==> src/rtl/fifo_read_port_if.sv <==
// Read-domain bundle between the FIFO read controller, the FIFO memory,
// the write-pointer synchronizer and the downstream consumer.
interface fifo_read_port_if #(
  parameter int DATASIZE = 16,
  parameter int ADDRSIZE = 8
) ();
  logic [ADDRSIZE:0]   rq2_wptr;
  logic [DATASIZE-1:0] rdata;
  logic [ADDRSIZE-1:0] raddr;
  logic [ADDRSIZE:0]   rptr;
  logic                rempty;
  logic [DATASIZE-1:0] dout;
  logic                dout_valid;
  logic                dout_ready;
  logic [ADDRSIZE:0]   rlevel;

  // The read controller drives the memory address, pointer, flags and output word.
  modport master (
    input  rq2_wptr, rdata, dout_ready,
    output raddr, rptr, rempty, dout, dout_valid, rlevel
  );

  modport slave (
    output rq2_wptr, rdata, dout_ready,
    input  raddr, rptr, rempty, dout, dout_valid, rlevel
  );
endinterface

==> src/rtl/fifo_read_port.sv <==
// Read-side controller of the dual-clock FIFO: read pointer, empty flag, level
// and a registered first-word-fall-through output stage, all on rclk.
module fifo_read_port #(
  parameter int DATASIZE = 16,
  parameter int ADDRSIZE = 8
) (
  input  logic             rclk,
  input  logic             rrst,
  fifo_read_port_if.master bus
);

  typedef enum logic [1:0] {
    ST_EMPTY,
    ST_HOLD,
    ST_STREAM
  } out_state_e;

  out_state_e          out_state;
  logic [ADDRSIZE:0]   rbin;
  logic [ADDRSIZE:0]   rbinnext;
  logic [ADDRSIZE:0]   rgraynext;
  logic [ADDRSIZE:0]   wbin;
  logic [ADDRSIZE:0]   rptr_q;
  logic [ADDRSIZE:0]   rlevel_q;
  logic                rempty_q;
  logic                dout_valid_q;
  logic [DATASIZE-1:0] dout_q;
  logic                rinc;

  function automatic logic [ADDRSIZE:0] gray2bin(input logic [ADDRSIZE:0] g);
    logic [ADDRSIZE:0] b;
    b[ADDRSIZE] = g[ADDRSIZE];
    for (int i = ADDRSIZE - 1; i >= 0; i--) begin
      b[i] = b[i+1] ^ g[i];
    end
    return b;
  endfunction

  // Pop only when memory holds a word and the output slot is free or draining.
  assign rinc      = !rempty_q && ((out_state == ST_EMPTY) || bus.dout_ready);
  assign rbinnext  = rbin + {{ADDRSIZE{1'b0}}, rinc};
  assign rgraynext = (rbinnext >> 1) ^ rbinnext;
  assign wbin      = gray2bin(bus.rq2_wptr);

  // NOTE: all state below is updated with non-blocking assignments so every
  // flop samples the pre-edge values of its neighbours.
  always_ff @(posedge rclk) begin
    if (rrst) begin
      rbin         <= '0;
      rptr_q       <= '0;
      rempty_q     <= 1'b1;
      rlevel_q     <= '0;
      // NOTE: the output word is a single register, not a memory, so it is
      // cleared on reset to give a defined dout; the FIFO array itself is not.
      dout_q       <= '0;
      dout_valid_q <= 1'b0;
      out_state    <= ST_EMPTY;
    end else begin
      rbin     <= rbinnext;
      rptr_q   <= rgraynext;
      rempty_q <= (rgraynext == bus.rq2_wptr);
      rlevel_q <= wbin - rbinnext;

      if (rinc) begin
        dout_q       <= bus.rdata;
        dout_valid_q <= 1'b1;
        out_state    <= (out_state == ST_EMPTY) ? ST_HOLD : ST_STREAM;
      end else if (bus.dout_ready) begin
        dout_valid_q <= 1'b0;
        out_state    <= ST_EMPTY;
      end else if (out_state == ST_STREAM) begin
        out_state <= ST_HOLD;
      end
    end
  end

  assign bus.raddr      = rbin[ADDRSIZE-1:0];
  assign bus.rptr       = rptr_q;
  assign bus.rempty     = rempty_q;
  assign bus.rlevel     = rlevel_q;
  assign bus.dout       = dout_q;
  assign bus.dout_valid = dout_valid_q;

endmodule

==> src/flat_wrapper.sv <==
// flat-port wrapper written by rule: the top's interface ports become plain ports
module fifo_read_port_flat 
#(
  parameter int DATASIZE = 16,
  parameter int ADDRSIZE = 8
)
  (rclk, rrst, bus_rq2_wptr, bus_rdata, bus_dout_ready, bus_raddr, bus_rptr, bus_rempty, bus_dout, bus_dout_valid, bus_rlevel);
  fifo_read_port_if #(.DATASIZE(DATASIZE), .ADDRSIZE(ADDRSIZE)) bus_i ();
  input  logic rclk;
  input  logic rrst;
  input wire logic [$bits(bus_i.rq2_wptr)-1:0] bus_rq2_wptr;
  input wire logic [$bits(bus_i.rdata)-1:0] bus_rdata;
  input wire logic [$bits(bus_i.dout_ready)-1:0] bus_dout_ready;
  output wire logic [$bits(bus_i.raddr)-1:0] bus_raddr;
  output wire logic [$bits(bus_i.rptr)-1:0] bus_rptr;
  output wire logic [$bits(bus_i.rempty)-1:0] bus_rempty;
  output wire logic [$bits(bus_i.dout)-1:0] bus_dout;
  output wire logic [$bits(bus_i.dout_valid)-1:0] bus_dout_valid;
  output wire logic [$bits(bus_i.rlevel)-1:0] bus_rlevel;
  assign bus_i.rq2_wptr = bus_rq2_wptr;
  assign bus_i.rdata = bus_rdata;
  assign bus_i.dout_ready = bus_dout_ready;
  assign bus_raddr = bus_i.raddr;
  assign bus_rptr = bus_i.rptr;
  assign bus_rempty = bus_i.rempty;
  assign bus_dout = bus_i.dout;
  assign bus_dout_valid = bus_i.dout_valid;
  assign bus_rlevel = bus_i.rlevel;
  fifo_read_port #(.DATASIZE(DATASIZE), .ADDRSIZE(ADDRSIZE)) u_core (.rclk(rclk), .rrst(rrst), .bus(bus_i));
endmodule
==> config.mk <==
export PLATFORM = asap7
export DESIGN_NAME = fifo_read_port_flat
export DESIGN_NICKNAME = d
export VERILOG_FILES = /design/src/rtl/fifo_read_port_if.sv /design/src/rtl/fifo_read_port.sv /design/src/flat_wrapper.sv
export SDC_FILE = /design/constraint.sdc
export NUM_CORES = 1
export LEC_CHECK = 0
export BUFFER_PORTS_ARGS = -buffer_cell BUFx2_ASAP7_75t_R
export CAP_MARGIN = 15
export CORE_MARGIN = 1
export CORE_UTILIZATION = 55
export CORNER = BC
export CTS_BUF_LIST = BUFx16f_ASAP7_75t_R
export DETAILED_ROUTE_END_ITERATION = 8
export GPL_ROUTABILITY_DRIVEN = 0
export PLACE_DENSITY = 0.82
export SYNTH_ARGS = -nofsm -noshare
export SYNTH_HDL_FRONTEND = slang
export SYNTH_SLANG_ARGS = --single-unit
==> constraint.sdc <==
# times in ps, capacitances in fF
create_clock -name rclk -period 460 [get_ports rclk]
set_clock_uncertainty 20 [all_clocks]
set_input_delay 23 -clock rclk [delete_from_list [all_inputs] [get_ports rclk]]
set_output_delay 23 -clock rclk [all_outputs]
set_load 5 [all_outputs]
# ---- Word level (Yosys, flattened, before mapping)
# Index checks and enable logic that the tools add are counted.
dict set report word_totals {
  ff_bits 47
  input_bits 28
  out_inout_bits 44
  elab_cells 32
}
dict set report classes {
  n_addsub 2
  eq_ne 2
  mux 6
  bitwise 9
  reduce_logical 6
}
# operator count
set ops {}
lappend ops {{$add 9x1->9} 1}
lappend ops {{$eq 9x9->1} 1}
lappend ops {{$sub 9x9->9} 1}
lappend ops {{$xor 8x9->9} 1}
lappend ops {{$mux 2} 4}
lappend ops {{$xor 1x1->1} 8}
lappend ops {{$reduce_bool 3->1} 1}
lappend ops {{$eq 2x2->1 const B} 1}
lappend ops {{$logic_not 2->1} 1}
lappend ops {{$mux 1} 2}
lappend ops {{$reduce_bool 2->1} 1}
lappend ops {{$logic_and 1x1->1} 1}
lappend ops {{$logic_not 1->1} 1}
lappend ops {{$logic_or 1x1->1} 1}

# ---- Logic depth before layout (Yosys ltp)
# Gate-level depths: netlist (run 1).
dict set report logic_depth {
  ltp_word 9
  mapped_depth 15
  mapped_depth_nobuf 15
}

# ---- Worst setup path before layout (run 1)
# No wires, ideal clock.
dict set report synth_timing {
  path_kind {input to register}
  startpoint {input bus_rq2_wptr[7]}
  endpoint {register u_core.rlevel_q[8], in the netlist u_core.bus.rlevel[8]}
  setup_ps 15.2
  arrival_time_ps 373.5
  required_ps 424.8
  setup_slack_ps 51.2
  stages 15
  path_buffers 0
  path_cell_list {XOR2x1 -> XNOR2x2 -> XNOR2x1 -> XNOR2x2 -> XNOR2x1 -> AND2x2 -> FAx1 -> OR2x2 -> OA211x2 -> AO21x1 -> OA211x2 -> OR3x1 -> AO32x1 -> XNOR2x1 -> NOR2x1}
}
dict set report synth_via {
  elab_chain_len 9
}
# item line
set synth_rtl {}
lappend synth_rtl {{start: declaration} flat_wrapper.sv:11} ;# input wire logic [$bits(bus_i.rq2_wptr)-1:0] bus_rq2_wptr;
lappend synth_rtl {{$xor 1x1->1 *} fifo_read_port.sv:34} ;# b[i] = b[i+1] ^ g[i];
lappend synth_rtl {{$xor 1x1->1 (7 in a row)} fifo_read_port.sv:34}
lappend synth_rtl {{$sub 9x9->9 *} fifo_read_port.sv:62} ;# rlevel_q <= wbin - rbinnext;
lappend synth_rtl {{end signal: assignment} fifo_read_port.sv:62}
lappend synth_rtl {{end: declaration} fifo_read_port.sv:24} ;# logic [ADDRSIZE:0] rlevel_q;
# Mark *: on every way between the ends. The rest lies on a longest branch, timed or not.
# A chain may end at the register's enable or synchronous reset.

# ---- Worst setup path after layout (run 1)
# Same ends and word-level chain as after synthesis.

==> metrics.md, run 1 <==
| Metric | Value |
|---|---|
| CP max stage delay | 40 ps |
| Nature of the critical path startpoint | input pin |
| Number of top-level pins | 72 |
| Residual DRC | 0 |
| Final hold vios | 0 |
| Die H | 10.7 µm |
| First-pass GRT wire length | 1290 µm |
| Maximum vdd drop | 0.00342 V |
| Final setup TNS | 0 ps |
| Layout area overhead | 23.0% |
| Required @ worst endpoint | 460 ps |
| Arrival @ worst endpoint | 405 ps |
| DRT Pass-1 Iters | 3 |
| Commonest cells after routing, fill and taps aside | BUFx2, INVx1, DFFHQNx1 |
| Clk sinks | 46 |
| Worst slew pin tran | 158 ps |
| CP max-delay cell | XNOR2x2 |
| Buf/Inv on CP | 1 |
| Clk root buf | BUFx16f |
| Pwr Density | 10700 nW/µm² |
| Net count after synthesis | 350 |
| Fmax | 2470 MHz |
| Core footprint | 71.9 µm² |
| P_leak | 33.7 nW |
| Die W | 10.7 µm |
| Total grt overflow | 0 |
| # port buffers | 71 |
| Crit path max-delay family | XOR/XNOR gates |
| Number of global-route vias before repair | 2897 |
| CTS tree | done |
| Unique cell type count in the Yosys netlist | 37 |
| Die area | 114 µm² |
| Max-slew violation count | 0 |
| FP Rows | 31 |
| GR Util All Layers | 8.72% |
| CP Cell Sequence | BUFx2 > XOR2x1 > XNOR2x2 > XNOR2x1 > XNOR2x2 > XNOR2x1 > AND2x2 > FAx1 > OR2x2 > OA211x2 > AO21x1 > OA211x2 > OR3x1 > AO32x1 > XNOR2x1 > NOR2x1 |
| Tmin final | 405 ps |
| Most common cell after layout, fill and taps aside | BUFx2 |
| Synth Cell Area | 41.3 µm² |
| Mapped Cells | 321 |
| Worst-Skew Late Latency | 32 ps |
| Post-layout nets | 436 |
| Largest net degree at the start of global routing | 36 |
| Max-cap violations | 0 |
| DRT iter0 DRCs | 117 |
| Starting Density | 57.5% |
| Hold Path Class | input pin to register |
| Period utilization | 88.1% |
| Setup Crit Path Kind | input pin to register |
| Share of post-route cells with drive strength above 1 | 53.9% |
| PostCTS Resize Cnt | 0 |
| Number of synthesized register bits | 46 |
| Clock transition at the registers of the reported paths | 9 ps |
| Relative slew slack | 50.6% |
| Finish-stage setup viols | 0 |
| H-tree Lvls | 2 |
| Avg Cell Area, Syn | 0.129 µm² |
| Status | completed |
| Cts bufs inserted | 5 |
| CP Max Fanout | 7 |
| Antenna diode count | 0 |
| Avg Vias per Cell | 6.35 |
| Wirelength per Cell | 1.66 µm |
| Most frequent cell on the critical path | XNOR2x1 |
| Hold_ws | 1.27 ps |
| Maximum root-to-sink buffer count | 2 |
| Vias post-DR | 2985 |
| RSZ-0062 raised after global routing | false |
| Antenna-violating nets left | 0 |
| Total number of yosys warnings | 1 |
| Sequential area share after synthesis | 32.5% |
| Dpl hpwl | 595 µm |
| CP endpoint kind | register |
| Total routed wirelength | 782 µm |
[cell families after synthesis]
kind of cell / synth area share, %
buf+inv: 7.84
flops: 32.5
simple gates: 18.2
xor+xnor: 19.2
fa+ha+maj: 0.812
compound gates: 21.5
[report_power, final]
| part | internal (W) | leakage (nW) | switching, W |
|---|---|---|---|
| sequential | 0.000174 | 7.43 | 0.00000584 |
| clock | 0.000103 | 1.81 | 0.0000636 |
| combinational | 0.000102 | 24.5 | 0.0000940 |
| total | 0.000378 | 33.7 | 0.000164 |
[worst register-to-register path, stage by stage, from the launching register on]
cell and delay (ps):
DFFHQNx1 49, AO21x1 31, AND3x1 31, NOR2x1 29, FAx1 32, OR2x2 25, OA211x2 27, AO21x1 19
OA211x2 27, OR3x1 23, AO32x1 27, XNOR2x1 17, NOR2x1 8
[cells in the mapped netlist (all sizes together)]
| cell | count | area (µm²) |
|---|---|---|
| OR2 | 8 | 0.729 |
| OA21 | 14 | 1.43 |
| AOI21 | 4 | 0.467 |
| XNOR2 | 41 | 6.62 |
| AO22 | 3 | 0.408 |
| FA | 1 | 0.204 |
| AND3 | 8 | 0.700 |
| OR3 | 10 | 0.875 |
| AO21 | 28 | 2.46 |
| BUF | 13 | 0.948 |
| OAI22 | 1 | 0.146 |
| OAI21 | 2 | 0.233 |
| OA31 | 2 | 0.437 |
| NOR2 | 13 | 1.14 |
| AO31 | 2 | 0.467 |
| NAND2 | 8 | 0.700 |
| XOR2 | 8 | 1.30 |
| DFFHQN | 46 | 13.4 |
| INV | 52 | 2.29 |
| OA211 | 22 | 2.57 |
| AND4 | 2 | 0.219 |
| AO32 | 1 | 0.117 |
| AND2 | 20 | 1.75 |
| OR4 | 5 | 0.510 |
| AND5 | 2 | 0.408 |
| MAJ | 1 | 0.131 |
| OA22 | 1 | 0.146 |
| NAND3 | 2 | 0.321 |
| NOR3 | 1 | 0.160 |
[state kept, by name, summed over array words and instances, names as in the netlist]
signal and cells:
u_core.bus.rempty 1, u_core.bus.rlevel 9, u_core.bus.dout 16, u_core.bus.rptr 9
u_core.rbin 8, u_core.bus.dout_valid 1, u_core.out_state 2
[metal layers]
metal | GRT usage (%) | vias to the layer above | wire length, µm
M3 | 17.7 | 177 | 377
M1 | - | 1217 | -
M7 | 0 | - | 0
M6 | 0 | 0 | 0
M2 | 18.8 | 1550 | 287
M4 | 3.25 | 41 | 85
M5 | 2.74 | 0 | 31
[final timing paths]
kind	from	end	slack (ps)	depth (start not counted)
max	bus_rq2_wptr[7]	u_core.bus.rlevel[8]	55	16
min	rrst	u_core.bus.rptr[0]	1	2
max reg2reg	u_core.out_state[1]	u_core.bus.rlevel[8]	87	12
min reg2reg	u_core.bus.dout_valid	u_core.bus.dout_valid	31	2
[metrics by stage]
| stage | std cells | cell area [µm²] | worst slack, ps | total power, W | util (%) |
|---|---|---|---|---|---|
| 5_1_grt | 470 | 50.8 | 44.5 | 0.000554 | 70.6 |
| 2_1_floorplan | 321 | 41.3 | 51.2 | 0.000341 | - |
| 6_report | 470 | 50.8 | 54.9 | 0.000542 | 70.6 |
| 3_3_place_gp | 445 | 47.7 | 28.0 | 0.000375 | 66.3 |
| 3_5_place_dp | 445 | 47.7 | 23.3 | 0.000376 | 66.3 |
| 4_1_cts | 470 | 50.8 | 57.6 | 0.000544 | 70.6 |
[what timing repair did]
item                                   CTS  global route
hold buffers                            17             0
endpoints found under the hold margin   17             0
setup buffers                            0             0
[cell type report]
type | count | area (µm²)
Sequential cell | 46 | 13.4
Multi-Input combinational cell | 210 | 24.6
Tap cell | 62 | 1.81
Fill cell | 383 | 21.1
Clock buffer | 5 | 1.60
Inverter | 52 | 2.29
Timing Repair Buffer | 92 | 6.77
Clock inverter | 3 | 0.248
Power figures use the tool's default switching activity.
==> run 2: changes to the inputs <==
--- a/config.mk
+++ b/config.mk
@@ -8,12 +8,11 @@
 export BUFFER_PORTS_ARGS = -buffer_cell BUFx2_ASAP7_75t_R
 export CAP_MARGIN = 15
 export CORE_MARGIN = 1
-export CORE_UTILIZATION = 55
+export CORE_UTILIZATION = 31
 export CORNER = BC
 export CTS_BUF_LIST = BUFx16f_ASAP7_75t_R
 export DETAILED_ROUTE_END_ITERATION = 8
 export GPL_ROUTABILITY_DRIVEN = 0
-export PLACE_DENSITY = 0.82
 export SYNTH_ARGS = -nofsm -noshare
 export SYNTH_HDL_FRONTEND = slang
 export SYNTH_SLANG_ARGS = --single-unit
==> metrics.md, run 2 (synthesis results as in run 1) <==
| Metric | Value |
|---|---|
| DRT iter0 DRCs | 47 |
| CP max-delay cell | XNOR2x2 |
| Crit path max-delay family | XOR/XNOR gates |
| Path depth of the worst reg2reg path | 12 |
| M2 wire length | 353 µm |
| Hold_ws | 1.15 ps |
| CP Max Fanout | 7 |
| M4 WL | 73 µm |
| Max-slew violation count | 0 |
| DRT Pass-1 Iters | 4 |
| Commonest cells after routing, fill and taps aside | BUFx2, INVx1, DFFHQNx1 |
| Hold Path Class | input pin to register |
| Period utilization | 87.9% |
| Most common cell after layout, fill and taps aside | BUFx2 |
| RSZ-0062 raised after global routing | false |
| Clock transition at the registers of the reported paths | 12 ps |
| Total routed wirelength | 861 µm |
| Maximum root-to-sink buffer count | 2 |
| Largest net degree at the start of global routing | 36 |
| Max reg flops | 16 |
| Core footprint | 130 µm² |
| Relative slew slack | 47.8% |
| Antenna-violating nets left | 0 |
| Hold Path Stages | 3 |
| CP Depth | 16 |
| Starting Density | 31.7% |
| Setup Crit Path Kind | input pin to register |
| Antenna diode count | 0 |
| Max-cap violations | 0 |
| Buf/Inv on CP | 1 |
| Die H | 13.5 µm |
| CTS tree | done |
| Required @ worst endpoint | 461 ps |
| Nature of the critical path startpoint | input pin |
| Dpl hpwl | 658 µm |
| Die area | 183 µm² |
| CP max stage delay | 34 ps |
| Layout area overhead | 24.7% |
| R2r setup slk | 74 ps |
| Tmin final | 404 ps |
| Wirelength per Cell | 1.75 µm |
| P_leak | 33.7 nW |
| # port buffers | 71 |
| Final hold vios | 0 |
| Clk sinks | 46 |
| Residual DRC | 0 |
| GR Util All Layers | 5.82% |
| FP Rows | 42 |
| Post-layout nets | 437 |
| Maximum vdd drop | 0.00303 V |
| Fmax | 2470 MHz |
| Worst slew pin tran | 167 ps |
| Vias post-DR | 2968 |
| Highest routing layer actually used | M5 |
| Layout Cells excl Fill | 493 |
| # placed instances | 467 |
| Cell area after layout | 51.5 µm² |
| First-pass GRT wire length | 1370 µm |
| Post-layout util | 39.5% |
| Number of global-route vias before repair | 2811 |
| Avg Vias per Cell | 6.02 |
| Total grt overflow | 0 |
| Worst-Skew Late Latency | 33 ps |
| Number of top-level pins | 72 |
| Clk root buf | BUFx16f |
| Most frequent cell on the critical path | XNOR2x1 |
| Status | completed |
| Placed cell areas | 48.3 µm² |
| Finish-stage setup viols | 0 |
| CP Cell Sequence | BUFx2 > XOR2x1 > XNOR2x2 > XNOR2x1 > XNOR2x2 > XNOR2x1 > AND2x2 > FAx1 > OR2x2 > OA211x2 > AO21x1 > OA211x2 > OR3x1 > AO32x1 > XNOR2x1 > NOR2x1 |
| CP endpoint kind | register |
| M3 wire len | 398 µm |
| Die W | 13.5 µm |
| Arrival @ worst endpoint | 405 ps |
| Cts bufs inserted | 5 |
| Share of post-route cells with drive strength above 1 | 54.0% |
| Final setup TNS | 0 ps |
| Pwr Density | 10500 nW/µm² |
| H-tree Lvls | 2 |
==> run 2: final cells by class <==
| class | count | area (µm²) |
|---|---|---|
| Inverter | 52 | 2.29 |
| Tap cell | 84 | 2.45 |
| Fill cell | 640 | 79.0 |
| Clock inverter | 3 | 0.248 |
| Multi-Input combinational cell | 210 | 24.6 |
| Timing Repair Buffer | 93 | 6.84 |
| Sequential cell | 46 | 13.4 |
| Clock buffer | 5 | 1.60 |
==> run 2: power breakdown <==
| part | internal (W) | switching (W) |
|---|---|---|
| clock | 0.000103 | 0.0000658 |
| sequential | 0.000174 | 0.00000587 |
| combinational | 0.000101 | 0.0000935 |
==> run 2: layer usage <==
metal,global-route usage (%),vias to the layer above
M7,0,-
M6,0,0
M5,2.08,0
M4,2.21,35
M3,11.2,127
M2,13.0,1588
M1,-,1218
==> run 2: path summary, 6_finish.rpt <==
check                               end                  start
setup / recovery   u_core.bus.rlevel[8]        bus_rq2_wptr[7]
hold reg to reg   u_core.bus.dout_valid  u_core.bus.dout_valid
hold / removal      u_core.bus.dout[14]          bus_rdata[14]
setup reg to reg   u_core.bus.rlevel[8]    u_core.out_state[1]
==> run 2: what timing repair did <==
action | in CTS | in global routing
endpoints found under the hold margin | 23 | 0
resized for setup | 0 | 0
setup buffers | 0 | 0
hold buffers | 18 | 0
==> run 2: stage by stage <==
step	total power [W]	setup WS (ps)
2_1_floorplan	0.000341	51.2
3_3_place_gp	0.000375	27.1
3_5_place_dp	0.000376	22.0
4_1_cts	0.000548	58.9
5_1_grt	0.000559	46.4
6_report	0.000543	55.8
==> run 2: worst register-to-register path: stages (launching register included) <==
cell and delay, ps:
DFFHQNx1 49, AO21x1 32, AND3x1 31, NOR2x1 29
FAx1 40, OR2x2 27, OA211x2 27, AO21x1 19
OA211x2 27, OR3x1 23, AO32x1 28, XNOR2x1 17
NOR2x1 8
